==> config.mk <==
export PLATFORM = ihp-sg13g2
export DESIGN_NAME = eth_frame_sequencer
export DESIGN_NICKNAME = d
export VERILOG_FILES = /design/src/rtl/eth_frame_sequencer.sv
export SDC_FILE = /design/constraint.sdc
export NUM_CORES = 1
export LEC_CHECK = 0
export BUFFER_PORTS_ARGS = -buffer_cell sg13g2_buf_4
export CORE_ASPECT_RATIO = 0.9
export CORE_MARGIN = 20
export CORE_UTILIZATION = 59
export DETAILED_ROUTE_END_ITERATION = 10
export GPL_ROUTABILITY_DRIVEN = 0
export PLACE_DENSITY_LB_ADDON = 0.05
export SETUP_SLACK_MARGIN = 0.5
export SLEW_MARGIN = 30
export SYNTH_ARGS = -nofsm -noshare
export SYNTH_HDL_FRONTEND = slang
export SYNTH_SLANG_ARGS = --single-unit
==> constraint.sdc <==
create_clock -name clk -period 2.4 [get_ports clk]
set_clock_uncertainty 0.2 [all_clocks]
set_input_delay 0.36 -clock clk [delete_from_list [all_inputs] [get_ports clk]]
set_output_delay 0.36 -clock clk [all_outputs]
set_load 0.02 [all_outputs]
==> src/rtl/eth_frame_sequencer.sv <==
// Ethernet frame byte sequencer: preamble, SFD, latched header, streamed payload,
// optional CRC-32 FCS and a fixed inter-frame gap, over a valid/ready byte stream.

package ethernet_header_pkg;
  typedef struct packed {
    logic [0:5][7:0] mac_destination;
    logic [0:5][7:0] mac_source;
    logic [0:1][7:0] eth_type_length;
  } ethernet_header;
endpackage

module eth_frame_sequencer
  import ethernet_header_pkg::*;
#(
  parameter int PACKET_PAYLOAD_BYTES = 128,
  parameter int IFG_BYTES            = 12,
  parameter int INCLUDE_FCS          = 1
) (
  input  logic           clk,
  input  logic           rst_n,
  input  logic           start,
  input  ethernet_header header_in,
  input  logic [7:0]     payload_data,
  input  logic           payload_valid,
  output logic           payload_ready,
  output logic [7:0]     tx_data,
  output logic           tx_valid,
  input  logic           tx_ready,
  output logic           tx_last,
  output logic           busy
);

  if (PACKET_PAYLOAD_BYTES < 46 || PACKET_PAYLOAD_BYTES > 1500) begin : g_bad_payload
    $error("eth_frame_sequencer: PACKET_PAYLOAD_BYTES must be 46..1500");
  end
  if (IFG_BYTES < 0 || IFG_BYTES > 65535) begin : g_bad_ifg
    $error("eth_frame_sequencer: IFG_BYTES must be 0..65535");
  end

  typedef enum logic [2:0] {
    IDLE, PREAMBLE, SFD, HEADER, PAYLOAD, FCS, IFG
  } state_t;

  localparam logic [15:0] PL_LAST  = 16'(PACKET_PAYLOAD_BYTES - 1);
  localparam logic [15:0] IFG_LAST = (IFG_BYTES > 0) ? 16'(IFG_BYTES - 1) : 16'd0;
  localparam state_t POST_FCS      = (IFG_BYTES > 0) ? IFG : IDLE;
  localparam state_t POST_PAYLOAD  = (INCLUDE_FCS != 0) ? FCS : POST_FCS;

  state_t          state_q, state_d;
  logic [15:0]     cnt_q, cnt_d;
  logic [31:0]     crc_q, crc_d;
  ethernet_header  hdr_q, hdr_d;
  logic [0:13][7:0] hdr_bytes;
  logic [31:0]     fcs;
  logic            xfer;

  function automatic logic [31:0] crc32_byte(input logic [31:0] crc, input logic [7:0] data);
    logic [31:0] c;
    c = crc ^ {24'd0, data};
    for (int i = 0; i < 8; i++) begin
      c = c[0] ? ((c >> 1) ^ 32'hEDB8_8320) : (c >> 1);
    end
    return c;
  endfunction

  assign hdr_bytes = hdr_q;
  assign fcs       = ~crc_q;
  assign xfer      = tx_valid && tx_ready;

  // Outputs depend only on state and counter, so they hold while a byte is stalled.
  always_comb begin
    tx_valid      = 1'b0;
    tx_data       = 8'h00;
    tx_last       = 1'b0;
    payload_ready = 1'b0;
    busy          = (state_q != IDLE);
    case (state_q)
      PREAMBLE: begin
        tx_valid = 1'b1;
        tx_data  = 8'h55;
      end
      SFD: begin
        tx_valid = 1'b1;
        tx_data  = 8'hD5;
      end
      HEADER: begin
        tx_valid = 1'b1;
        tx_data  = hdr_bytes[cnt_q[3:0]];
      end
      PAYLOAD: begin
        tx_valid      = payload_valid;
        tx_data       = payload_data;
        payload_ready = tx_ready;
        tx_last       = (INCLUDE_FCS == 0) && (cnt_q == PL_LAST);
      end
      FCS: begin
        tx_valid = 1'b1;
        tx_last  = (cnt_q[1:0] == 2'd3);
        case (cnt_q[1:0])
          2'd0:    tx_data = fcs[7:0];
          2'd1:    tx_data = fcs[15:8];
          2'd2:    tx_data = fcs[23:16];
          default: tx_data = fcs[31:24];
        endcase
      end
      default: ;
    endcase
  end

  always_comb begin
    state_d = state_q;
    cnt_d   = cnt_q;
    crc_d   = crc_q;
    hdr_d   = hdr_q;
    case (state_q)
      IDLE: begin
        if (start) begin
          hdr_d   = header_in;
          crc_d   = 32'hFFFF_FFFF;
          cnt_d   = '0;
          state_d = PREAMBLE;
        end
      end
      PREAMBLE: begin
        if (xfer) begin
          if (cnt_q == 16'd6) begin
            cnt_d   = '0;
            state_d = SFD;
          end else begin
            cnt_d = cnt_q + 16'd1;
          end
        end
      end
      SFD: begin
        if (xfer) begin
          cnt_d   = '0;
          state_d = HEADER;
        end
      end
      HEADER: begin
        if (xfer) begin
          crc_d = crc32_byte(crc_q, tx_data);
          if (cnt_q == 16'd13) begin
            cnt_d   = '0;
            state_d = PAYLOAD;
          end else begin
            cnt_d = cnt_q + 16'd1;
          end
        end
      end
      PAYLOAD: begin
        if (xfer) begin
          crc_d = crc32_byte(crc_q, tx_data);
          if (cnt_q == PL_LAST) begin
            cnt_d   = '0;
            state_d = POST_PAYLOAD;
          end else begin
            cnt_d = cnt_q + 16'd1;
          end
        end
      end
      FCS: begin
        if (xfer) begin
          if (cnt_q[1:0] == 2'd3) begin
            cnt_d   = '0;
            state_d = POST_FCS;
          end else begin
            cnt_d = cnt_q + 16'd1;
          end
        end
      end
      IFG: begin
        // The gap runs on wall-clock cycles, independent of tx_ready.
        if (cnt_q == IFG_LAST) begin
          cnt_d   = '0;
          state_d = IDLE;
        end else begin
          cnt_d = cnt_q + 16'd1;
        end
      end
      default: state_d = IDLE;
    endcase
  end

  always_ff @(posedge clk) begin
    if (!rst_n) begin
      state_q <= IDLE;
      cnt_q   <= '0;
      crc_q   <= 32'hFFFF_FFFF;
      hdr_q   <= '0;
    end else begin
      state_q <= state_d;
      cnt_q   <= cnt_d;
      crc_q   <= crc_d;
      hdr_q   <= hdr_d;
    end
  end

endmodule

==> run summary, run 1 <==
IO buf count = 136
Residual DRC count = 0
Clk Latency, worst-skew pair = 0.37 ns
Fmax = 386 MHz
Gr usage total = 14.0%
Via count = 10,600
GR Util Metal3 = 20.9%
Status = finished with violations
Dpl hpwl = 32,900 um
Setup WS post-layout = -0.192 ns
Failing checks = fanout limit, setup timing
Overflow left after global routing = 0
Antenna violations before repair = 0
RSZ-0062 raised after global routing = yes
Site row count = 42
Crit path required time = 2.43 ns
Metal2 usage = 34.9%
Lkg Pwr = 463 nW
IO Pins = 137
Xor/xnor share of the synthesized area = 6.14%
Tapcells = 0
Inserted Clock Buffers = 49
Setup crit start = cnt_q[0]
Die X = 223 um
Vias in the first global route = 10,300
Min cycle time layout = 2.59 ns
Crit path launch type = flip-flop
Worst vdd ir = 9.58 mV
Simple-Gate Fraction of Synth Area = 21.8%
P per Cell Area = 493 nW/um2
TritonCTS Sinks = 163
CTS H-tree depth = 5
Final core occ = 89.7%
List of most frequent post-synthesis cells = 163 x dfrbpq_1, 140 x nand2_1, 138 x a21oi_1
Worst setup EP type = flip-flop
Syn Area/Cell = 16.0 um2
Clock transition at the registers of the reported paths = 0.03 ns
Clk buf depth = 3
Post-synthesis mux area share = 6.59%
CTS root buf = buf_8
Final wirelength = 50,800 um
Routed len/inst = 29.6 um
Syn Std Cell Area = 17,700 um2
Largest family of logic cells by synthesized area = simple AND/OR/NAND/NOR gates
YS warnings = 1
Relative slew margins = 88.9%
Distinct cells, synth = 37
Chip height = 204 um
GRT Max-Usage Layer = Metal2
Reg-to-reg startpoint = cnt_q[0]
Initial Utilization = 61.2%
Core Region = 29,000 um2
Final net count = 1,839
Placed cell areas = 20,900 um2
Fin crit share = 108%
Max Cap Viol = 0
Share of cells above drive strength 1 = 20.0%
CTS tree = done
First-pass GRT wire length = 73,000 um
Largest net degree at the start of global routing = 17
Synth area leader = dfrbpq_1
First-pass DRT Iterations = 5
Critical path class = reg2reg
Critical path arrival = 2.63 ns
Area share of the largest cell type after synthesis = 45.0%
Final Hold Fails = 0
Final instance area = 26,000 um2
Compound-Gate Fraction of Synth Area = 12.5%
Synth Instances = 1,109
Layout area overhead = 46.4%
Min-delay src = header_in[99]
Register area share after synthesis = 45.0%
Detailed router's first-iteration violation count = 956
Top post-synthesis cells by area = dfrbpq_1 45%, a21oi_1 7.1%, nand3_1 6.7%, nand2_1 5.7%, xnor2_1 4.8%
Top_reg_cell synth = dfrbpq_1
Final ANT Viol Nets = 0
Fin. max-slew vios = 0
HP Class = in2reg
DIE AREA = 45,600 um2
Most frequent cell after synthesis = dfrbpq_1
Metal4 global-route usage = 1.56%
ANT cells = 0
Power Total = 12.8 mW
Vias per inst = 6.18
Worst Tran Pin Value = 0.279 ns
Max-fanout violation count = 1
Final setup viols = 10
Worst Path Max Fanout = 7
Synth Register Bits = 163
timing repair:
item / 4_1_cts / 5_1_grt
setup buffers: 67 / 33
endpoints found under the setup margin: 114 / 116
hold buffers: 112 / 0
hold endpoints to repair: 114 / 0
gates resized for setup: 89 / 76
pin swaps: 58 / 48
cloned: 0 / 0
stage by stage:
step	worst slack [ns]	cells	hold WS (ns)	setup TNS [ns]
3_3_place_gp	-0.00617	1450	0.0857	-0.00624
2_1_floorplan	0.371	1271	0.0756	0
3_5_place_dp	-0.263	1451	0.0897	-3.20
4_1_cts	0.157	1684	0.00917	0
5_1_grt	-0.316	1717	0.0231	-2.63
6_report	-0.192	1717	0.0364	-0.485
final cells by class:
class,count,area [um2]
Tie cell,163,1180
Multi-Input combinational cell,806,8530
Clock buffer,51,1520
Sequential cell,163,7990
Clock inverter,3,16.3
Timing Repair Buffer,498,6520
Inverter,33,207
Fill cell,812,2980
routing by layer:
layer   wire, um  share of wire (%)
Metal5       362               0.71
Metal4      4440                8.8
Metal3     20400                 40
Metal2     25600                 50
path summary, 6_finish.rpt:
| path | to | slack [ns] | cells after the start |
|---|---|---|---|
| setup / recovery | crc_q[24] | -0.19 | 16 |
| hold / removal | hdr_bytes[99] | 0.04 | 3 |
| setup reg to reg | crc_q[24] | -0.19 | 16 |
| hold reg to reg | hdr_bytes[36] | 0.10 | 2 |
flip-flops by register name (all words and copies together), names as in the netlist:
name,flops
cnt_q,16
hdr_bytes,112
state_q,3
crc_q,32
critical path, stage by stage (launching register included):
cell and delay (ns):
dfrbpq_2 0.20, buf_8 0.09, buf_16 0.08, buf_16 0.07, nand3b_1 0.09, nand2b_1 0.10, nand4_1 0.18, a221oi_1 0.24
buf_1 0.13, xnor2_1 0.15, buf_1 0.12, buf_2 0.09, buf_8 0.08, xnor2_1 0.14, xnor2_1 0.22, xor2_1 0.21
a22oi_1 0.08
placed cells by master (no fill, tap or decap), types with 6 or more instances in the layout:
| cell | synthesis | layout |
|---|---|---|
| a21oi_1 | 138 | 129 |
| a21oi_2 | 0 | 9 |
| a221oi_1 | 14 | 14 |
| a22oi_1 | 28 | 28 |
| and2_1 | 11 | 9 |
| buf_1 | 79 | 154 |
| buf_16 | 7 | 22 |
| buf_2 | 6 | 55 |
| buf_4 | 6 | 139 |
| buf_8 | 8 | 67 |
| dfrbpq_1 | 163 | 158 |
| dlygate4sd3_1 | 0 | 112 |
| inv_1 | 30 | 29 |
| mux2_1 | 35 | 34 |
| mux4_1 | 14 | 14 |
| nand2_1 | 140 | 133 |
| nand2_2 | 0 | 7 |
| nand2b_1 | 26 | 22 |
| nand2b_2 | 2 | 6 |
| nand3_1 | 131 | 131 |
| nand3b_1 | 8 | 8 |
| nand4_1 | 13 | 13 |
| nor2_1 | 72 | 58 |
| nor2_2 | 1 | 15 |
| nor2b_1 | 14 | 14 |
| nor4_1 | 9 | 7 |
| o21ai_1 | 47 | 47 |
| tiehi | 1 | 163 |
| xnor2_1 | 59 | 59 |
| xor2_1 | 16 | 16 |
where the power goes:
group	switching, mW	internal, mW	total, mW
clock network	0.931	1.99	2.92
registers	0.277	4.32	4.60
logic	2.76	2.53	5.29
total	3.97	8.84	12.8
cells by family after synthesis:
group,Yosys count
AOI/OAI and AO/OA,229
muxes,49
xor gates and xnor gates,75
other,1
buffers and inverters,139
and+or+nand+nor,453
DFF,163
Note: power is estimated with default switching activity, not from simulation.
==> inputs of run 2 (changes only) <==
--- a/config.mk
+++ b/config.mk
@@ -9,6 +9,7 @@
 export CORE_ASPECT_RATIO = 0.9
 export CORE_MARGIN = 20
 export CORE_UTILIZATION = 59
+export CTS_BUF_LIST = sg13g2_buf_4 sg13g2_buf_8 sg13g2_buf_16
 export DETAILED_ROUTE_END_ITERATION = 10
 export GPL_ROUTABILITY_DRIVEN = 0
 export PLACE_DENSITY_LB_ADDON = 0.05
==> run summary, run 2 (synthesized netlist as in run 1, its figures left out) <==
Clk Latency, worst-skew pair = 0.37 ns
Cell family with most CP delay = XOR/XNOR gates
Slowest cell on crit path = a221oi_1
Critical path arrival = 2.56 ns
Finished Layout Cells = 1,712
CTS H-tree depth = 5
Status = finished with violations
Final net count = 1,834
Final wirelength = 52,300 um
Commonest non-fill, non-tap cell in the layout = tiehi
Placed cell areas = 20,900 um2
Gr usage total = 14.0%
Crit path launch type = flip-flop
Hold Slack = 0.0272 ns
Post-route setup TNS = -0.560 ns
Worst vdd ir = 14.5 mV
HP Class = in2reg
Final core occ = 89.8%
Vias in the first global route = 10,300
Chip height = 204 um
First-pass DRT Iterations = 5
WL Metal4 = 5120 um
IO buf count = 136
CTS root buf = buf_8
Critical path class = reg2reg
Worst setup EP type = flip-flop
CP most frequent cell = xnor2_1
Final instance area = 26,000 um2
P per Cell Area = 495 nW/um2
Most frequent cells in the layout = 163 x tiehi, 157 x dfrbpq_1, 147 x buf_1, 137 x buf_4
Min cycle time layout = 2.53 ns
Wire length on Metal2 = 26,300 um
Worst Path Max Fanout = 7
Residual DRC count = 0
Fin. max-slew vios = 0
Antenna violations before repair = 0
Final setup viols = 14
Worst Tran Pin Value = 0.290 ns
Overflow left after global routing = 0
Dpl ws = -0.263 ns
Critical path buffers and inverters = 5
TritonCTS Sinks = 163
Routed len/inst = 30.6 um
Clock transition at the registers of the reported paths = 0.03 ns
Fin crit share = 105%
Via count = 10,800
Setup WS post-layout = -0.128 ns
First-pass GRT wire length = 73,100 um
Final ANT Viol Nets = 0
Tapcells = 0
Vias per inst = 6.28
Relative slew margins = 88.4%
Core Region = 29,000 um2
Slowest stage delay, CP = 0.26 ns
Crit-path cells = buf_8 -> buf_16 -> buf_2 -> nor2b_1 -> a21oi_2 -> a21oi_1 -> a221oi_1 -> buf_1 -> xnor2_1 -> xnor2_1 -> buf_2 -> xnor2_1 -> xnor2_1 -> a22oi_1
Inserted Clock Buffers = 49
IO Pins = 137
Detailed router's first-iteration violation count = 930
DIE AREA = 45,600 um2
CTS tree = done
Max reg flops = 112
Max Cap Viol = 0
Clk buf depth = 3
Final Hold Fails = 0
Layout area overhead = 46.6%
Dpl hpwl = 32,900 um
Share of cells above drive strength 1 = 20.3%
Largest net degree at the start of global routing = 17
RSZ-0062 raised after global routing = yes
Max-fanout violation count = 1
Dpl cells = 1,451
# fillers = 789
Die X = 223 um
Site row count = 42
Failing checks = fanout limit, setup timing
Fmax = 396 MHz
Lkg Pwr = 465 nW
ANT cells = 0
Metal3 WL = 20,800 um
Crit path required time = 2.44 ns
Power Total = 12.9 mW
Initial Utilization = 61.2%
==> run 2: area by class of cell <==
cell class	instances	area (um2)	area share [%]
Inverter	33	207	0.795
Tie cell	163	1180	4.55
Clock inverter	5	27.2	0.105
Multi-Input combinational cell	806	8540	32.8
Sequential cell	163	8000	30.7
Clock buffer	49	1500	5.78
Timing Repair Buffer	493	6550	25.2
==> run 2: final timing paths <==
kind	from	end	slack, ns	cells after the start
setup reg to reg	cnt_q[1]	crc_q[20]	-0.13	14
setup / recovery	cnt_q[1]	crc_q[20]	-0.13	14
hold / removal	header_in[99]	hdr_bytes[99]	0.03	3
hold reg to reg	hdr_bytes[56]	hdr_bytes[56]	0.10	2
==> run 2: per-layer routing <==
| layer | up-vias | track usage, % | share of wire [%] |
|---|---|---|---|
| Metal5 | - | 0.163 | 0.24 |
| Metal4 | 22 | 1.52 | 9.8 |
| Metal3 | 700 | 21.0 | 40 |
| Metal2 | 5013 | 34.9 | 50 |
| Metal1 | 5017 | - | - |
==> run 2: power by group <==
group / switching, mW / internal, mW / total, mW
sequential: 0.291 / 4.32 / 4.61
combinational: 2.79 / 2.54 / 5.33
clock: 0.952 / 1.98 / 2.93
==> run 2: tightest hold or removal path, cell delays in order <==
cell	delay (ns)
buf_4	0.06
nand3_1	0.04
a21oi_1	0.09
==> run 2: timing repair <==
action / CTS / global route
resized for setup: 89 / 89
setup buffers: 67 / 28
endpoints found under the setup margin: 114 / 116
endpoints found under the hold margin: 114 / 0
pin swaps: 58 / 44
cloned: 0 / 0
hold buffers: 112 / 0
==> inputs of run 3 (changes only) <==
--- a/config.mk
+++ b/config.mk
@@ -12,7 +12,7 @@
 export CTS_BUF_LIST = sg13g2_buf_4 sg13g2_buf_8 sg13g2_buf_16
 export DETAILED_ROUTE_END_ITERATION = 10
 export GPL_ROUTABILITY_DRIVEN = 0
-export PLACE_DENSITY_LB_ADDON = 0.05
+export PLACE_DENSITY = 0.81
 export SETUP_SLACK_MARGIN = 0.5
 export SLEW_MARGIN = 30
 export SYNTH_ARGS = -nofsm -noshare
==> run summary, run 3 (synthesized netlist as in run 1, its figures left out) <==
Lkg Pwr = 490 nW
Fin. max-slew vios = 0
CTS H-tree depth = 5
Overflow left after global routing = 0
Commonest non-fill, non-tap cell in the layout = tiehi
Antenna violations before repair = 0
First-pass DRT Iterations = 5
Inserted Clock Buffers = 49
Worst Path Max Fanout = 6
IO Pins = 137
DIE AREA = 45,600 um2
Critical path arrival = 2.60 ns
Critical path class = reg2reg
Final instance area = 25,800 um2
Worst vdd ir = 8.62 mV
CTS tree = done
P per Cell Area = 493 nW/um2
Clock transition at the registers of the reported paths = 0.03 ns
Max reg flops = 112
Site row count = 42
Initial Utilization = 61.2%
Tapcells = 0
Max-fanout violation count = 1
Finished Layout Cells = 1,695
Vias in the first global route = 10,300
Failing checks = fanout limit, setup timing
Worst setup EP type = flip-flop
Relative slew margins = 86.4%
Final net count = 1,817
Dpl cells = 1,449
Worst Tran Pin Value = 0.341 ns
Final wirelength = 55,900 um
Crit path required time = 2.42 ns
Detailed router's first-iteration violation count = 1,068
Status = finished with violations
Power Total = 12.7 mW
Layout area overhead = 45.4%
ANT cells = 0
Final Hold Fails = 0
IO buf count = 136
Hold Slack = 0.0284 ns
RSZ-0062 raised after global routing = yes
Min cycle time layout = 2.58 ns
Clk Latency, worst-skew pair = 0.38 ns
# fillers = 740
Setup WS post-layout = -0.178 ns
Fmax = 388 MHz
Largest net degree at the start of global routing = 17
Share of cells above drive strength 1 = 19.1%
Die X = 223 um
Final core occ = 89.0%
CTS root buf = buf_8
FF/Latch Area = 8000 um2
Via count = 11,200
Chip height = 204 um
Multi-input gate area = 8450 um2
HP Class = in2reg
Crit path launch type = flip-flop
Fin crit share = 107%
Most frequent cells in the layout = 163 x tiehi, 157 x dfrbpq_1, 139 x buf_4
Routed len/inst = 33.0 um
TritonCTS Sinks = 163
Core Region = 29,000 um2
First-pass GRT wire length = 75,100 um
Placed cell areas = 20,900 um2
Residual DRC count = 0
Vias per inst = 6.61
Final ANT Viol Nets = 0
Dpl hpwl = 33,100 um
Final setup viols = 22
Max Cap Viol = 0
Clk buf depth = 3
Gr usage total = 14.5%
Post-route setup TNS = -2.09 ns
Dpl ws = -0.0771 ns
-- run 3: what timing repair did --
item,4_1_cts,5_1_grt
setup buffers,51,29
hold buffers,111,1
endpoints found under the setup margin,109,156
pin swaps,29,35
hold endpoints to repair,114,1
cloned,0,0
resized for setup,49,96
-- run 3: power breakdown --
part | switching [mW] | internal (mW)
clock network | 0.954 | 1.98
logic | 2.76 | 2.36
registers | 0.333 | 4.32
-- run 3: layout make-up --
class / instances / share of cell area, %
multi-input combinational: 806 / 32.8
sequential: 163 / 31.0
timing repair buffer: 476 / 24.9
clock buffer: 49 / 5.83
tie: 163 / 4.59
inverter: 33 / 0.774
clock inverter: 5 / 0.106
-- run 3: critical path, cell delays in order, from the launching register on --
cell and delay, ns:
dfrbpq_2 0.23, buf_8 0.10, buf_16 0.07, buf_16 0.07, buf_16 0.06, mux2_1 0.19
nand3_1 0.08, nand4_1 0.21, o21ai_1 0.21, nand4_1 0.30, xor2_1 0.21, buf_4 0.18
xnor2_1 0.11, xnor2_1 0.09, a22oi_1 0.12
-- run 3: per-layer routing --
metal   vias to the layer above  routed length, um  global-route usage (%)
Metal2                     5219              26100                    36.7
Metal1                     4982                  -                       -
Metal4                       34               7330                    2.17
Metal5                        -                247                       0
Metal3                      970              22200                    20.9
-- run 3: path summary, 6_finish.rpt --
path / start / endpoint / slack (ns) / cells past startpoint
setup / recovery: cnt_q[1] / crc_q[21] / -0.18 / 14
hold / removal: header_in[25] / hdr_bytes[25] / 0.03 / 3
setup reg to reg: cnt_q[1] / crc_q[21] / -0.18 / 14
hold reg to reg: hdr_bytes[29] / hdr_bytes[29] / 0.10 / 2
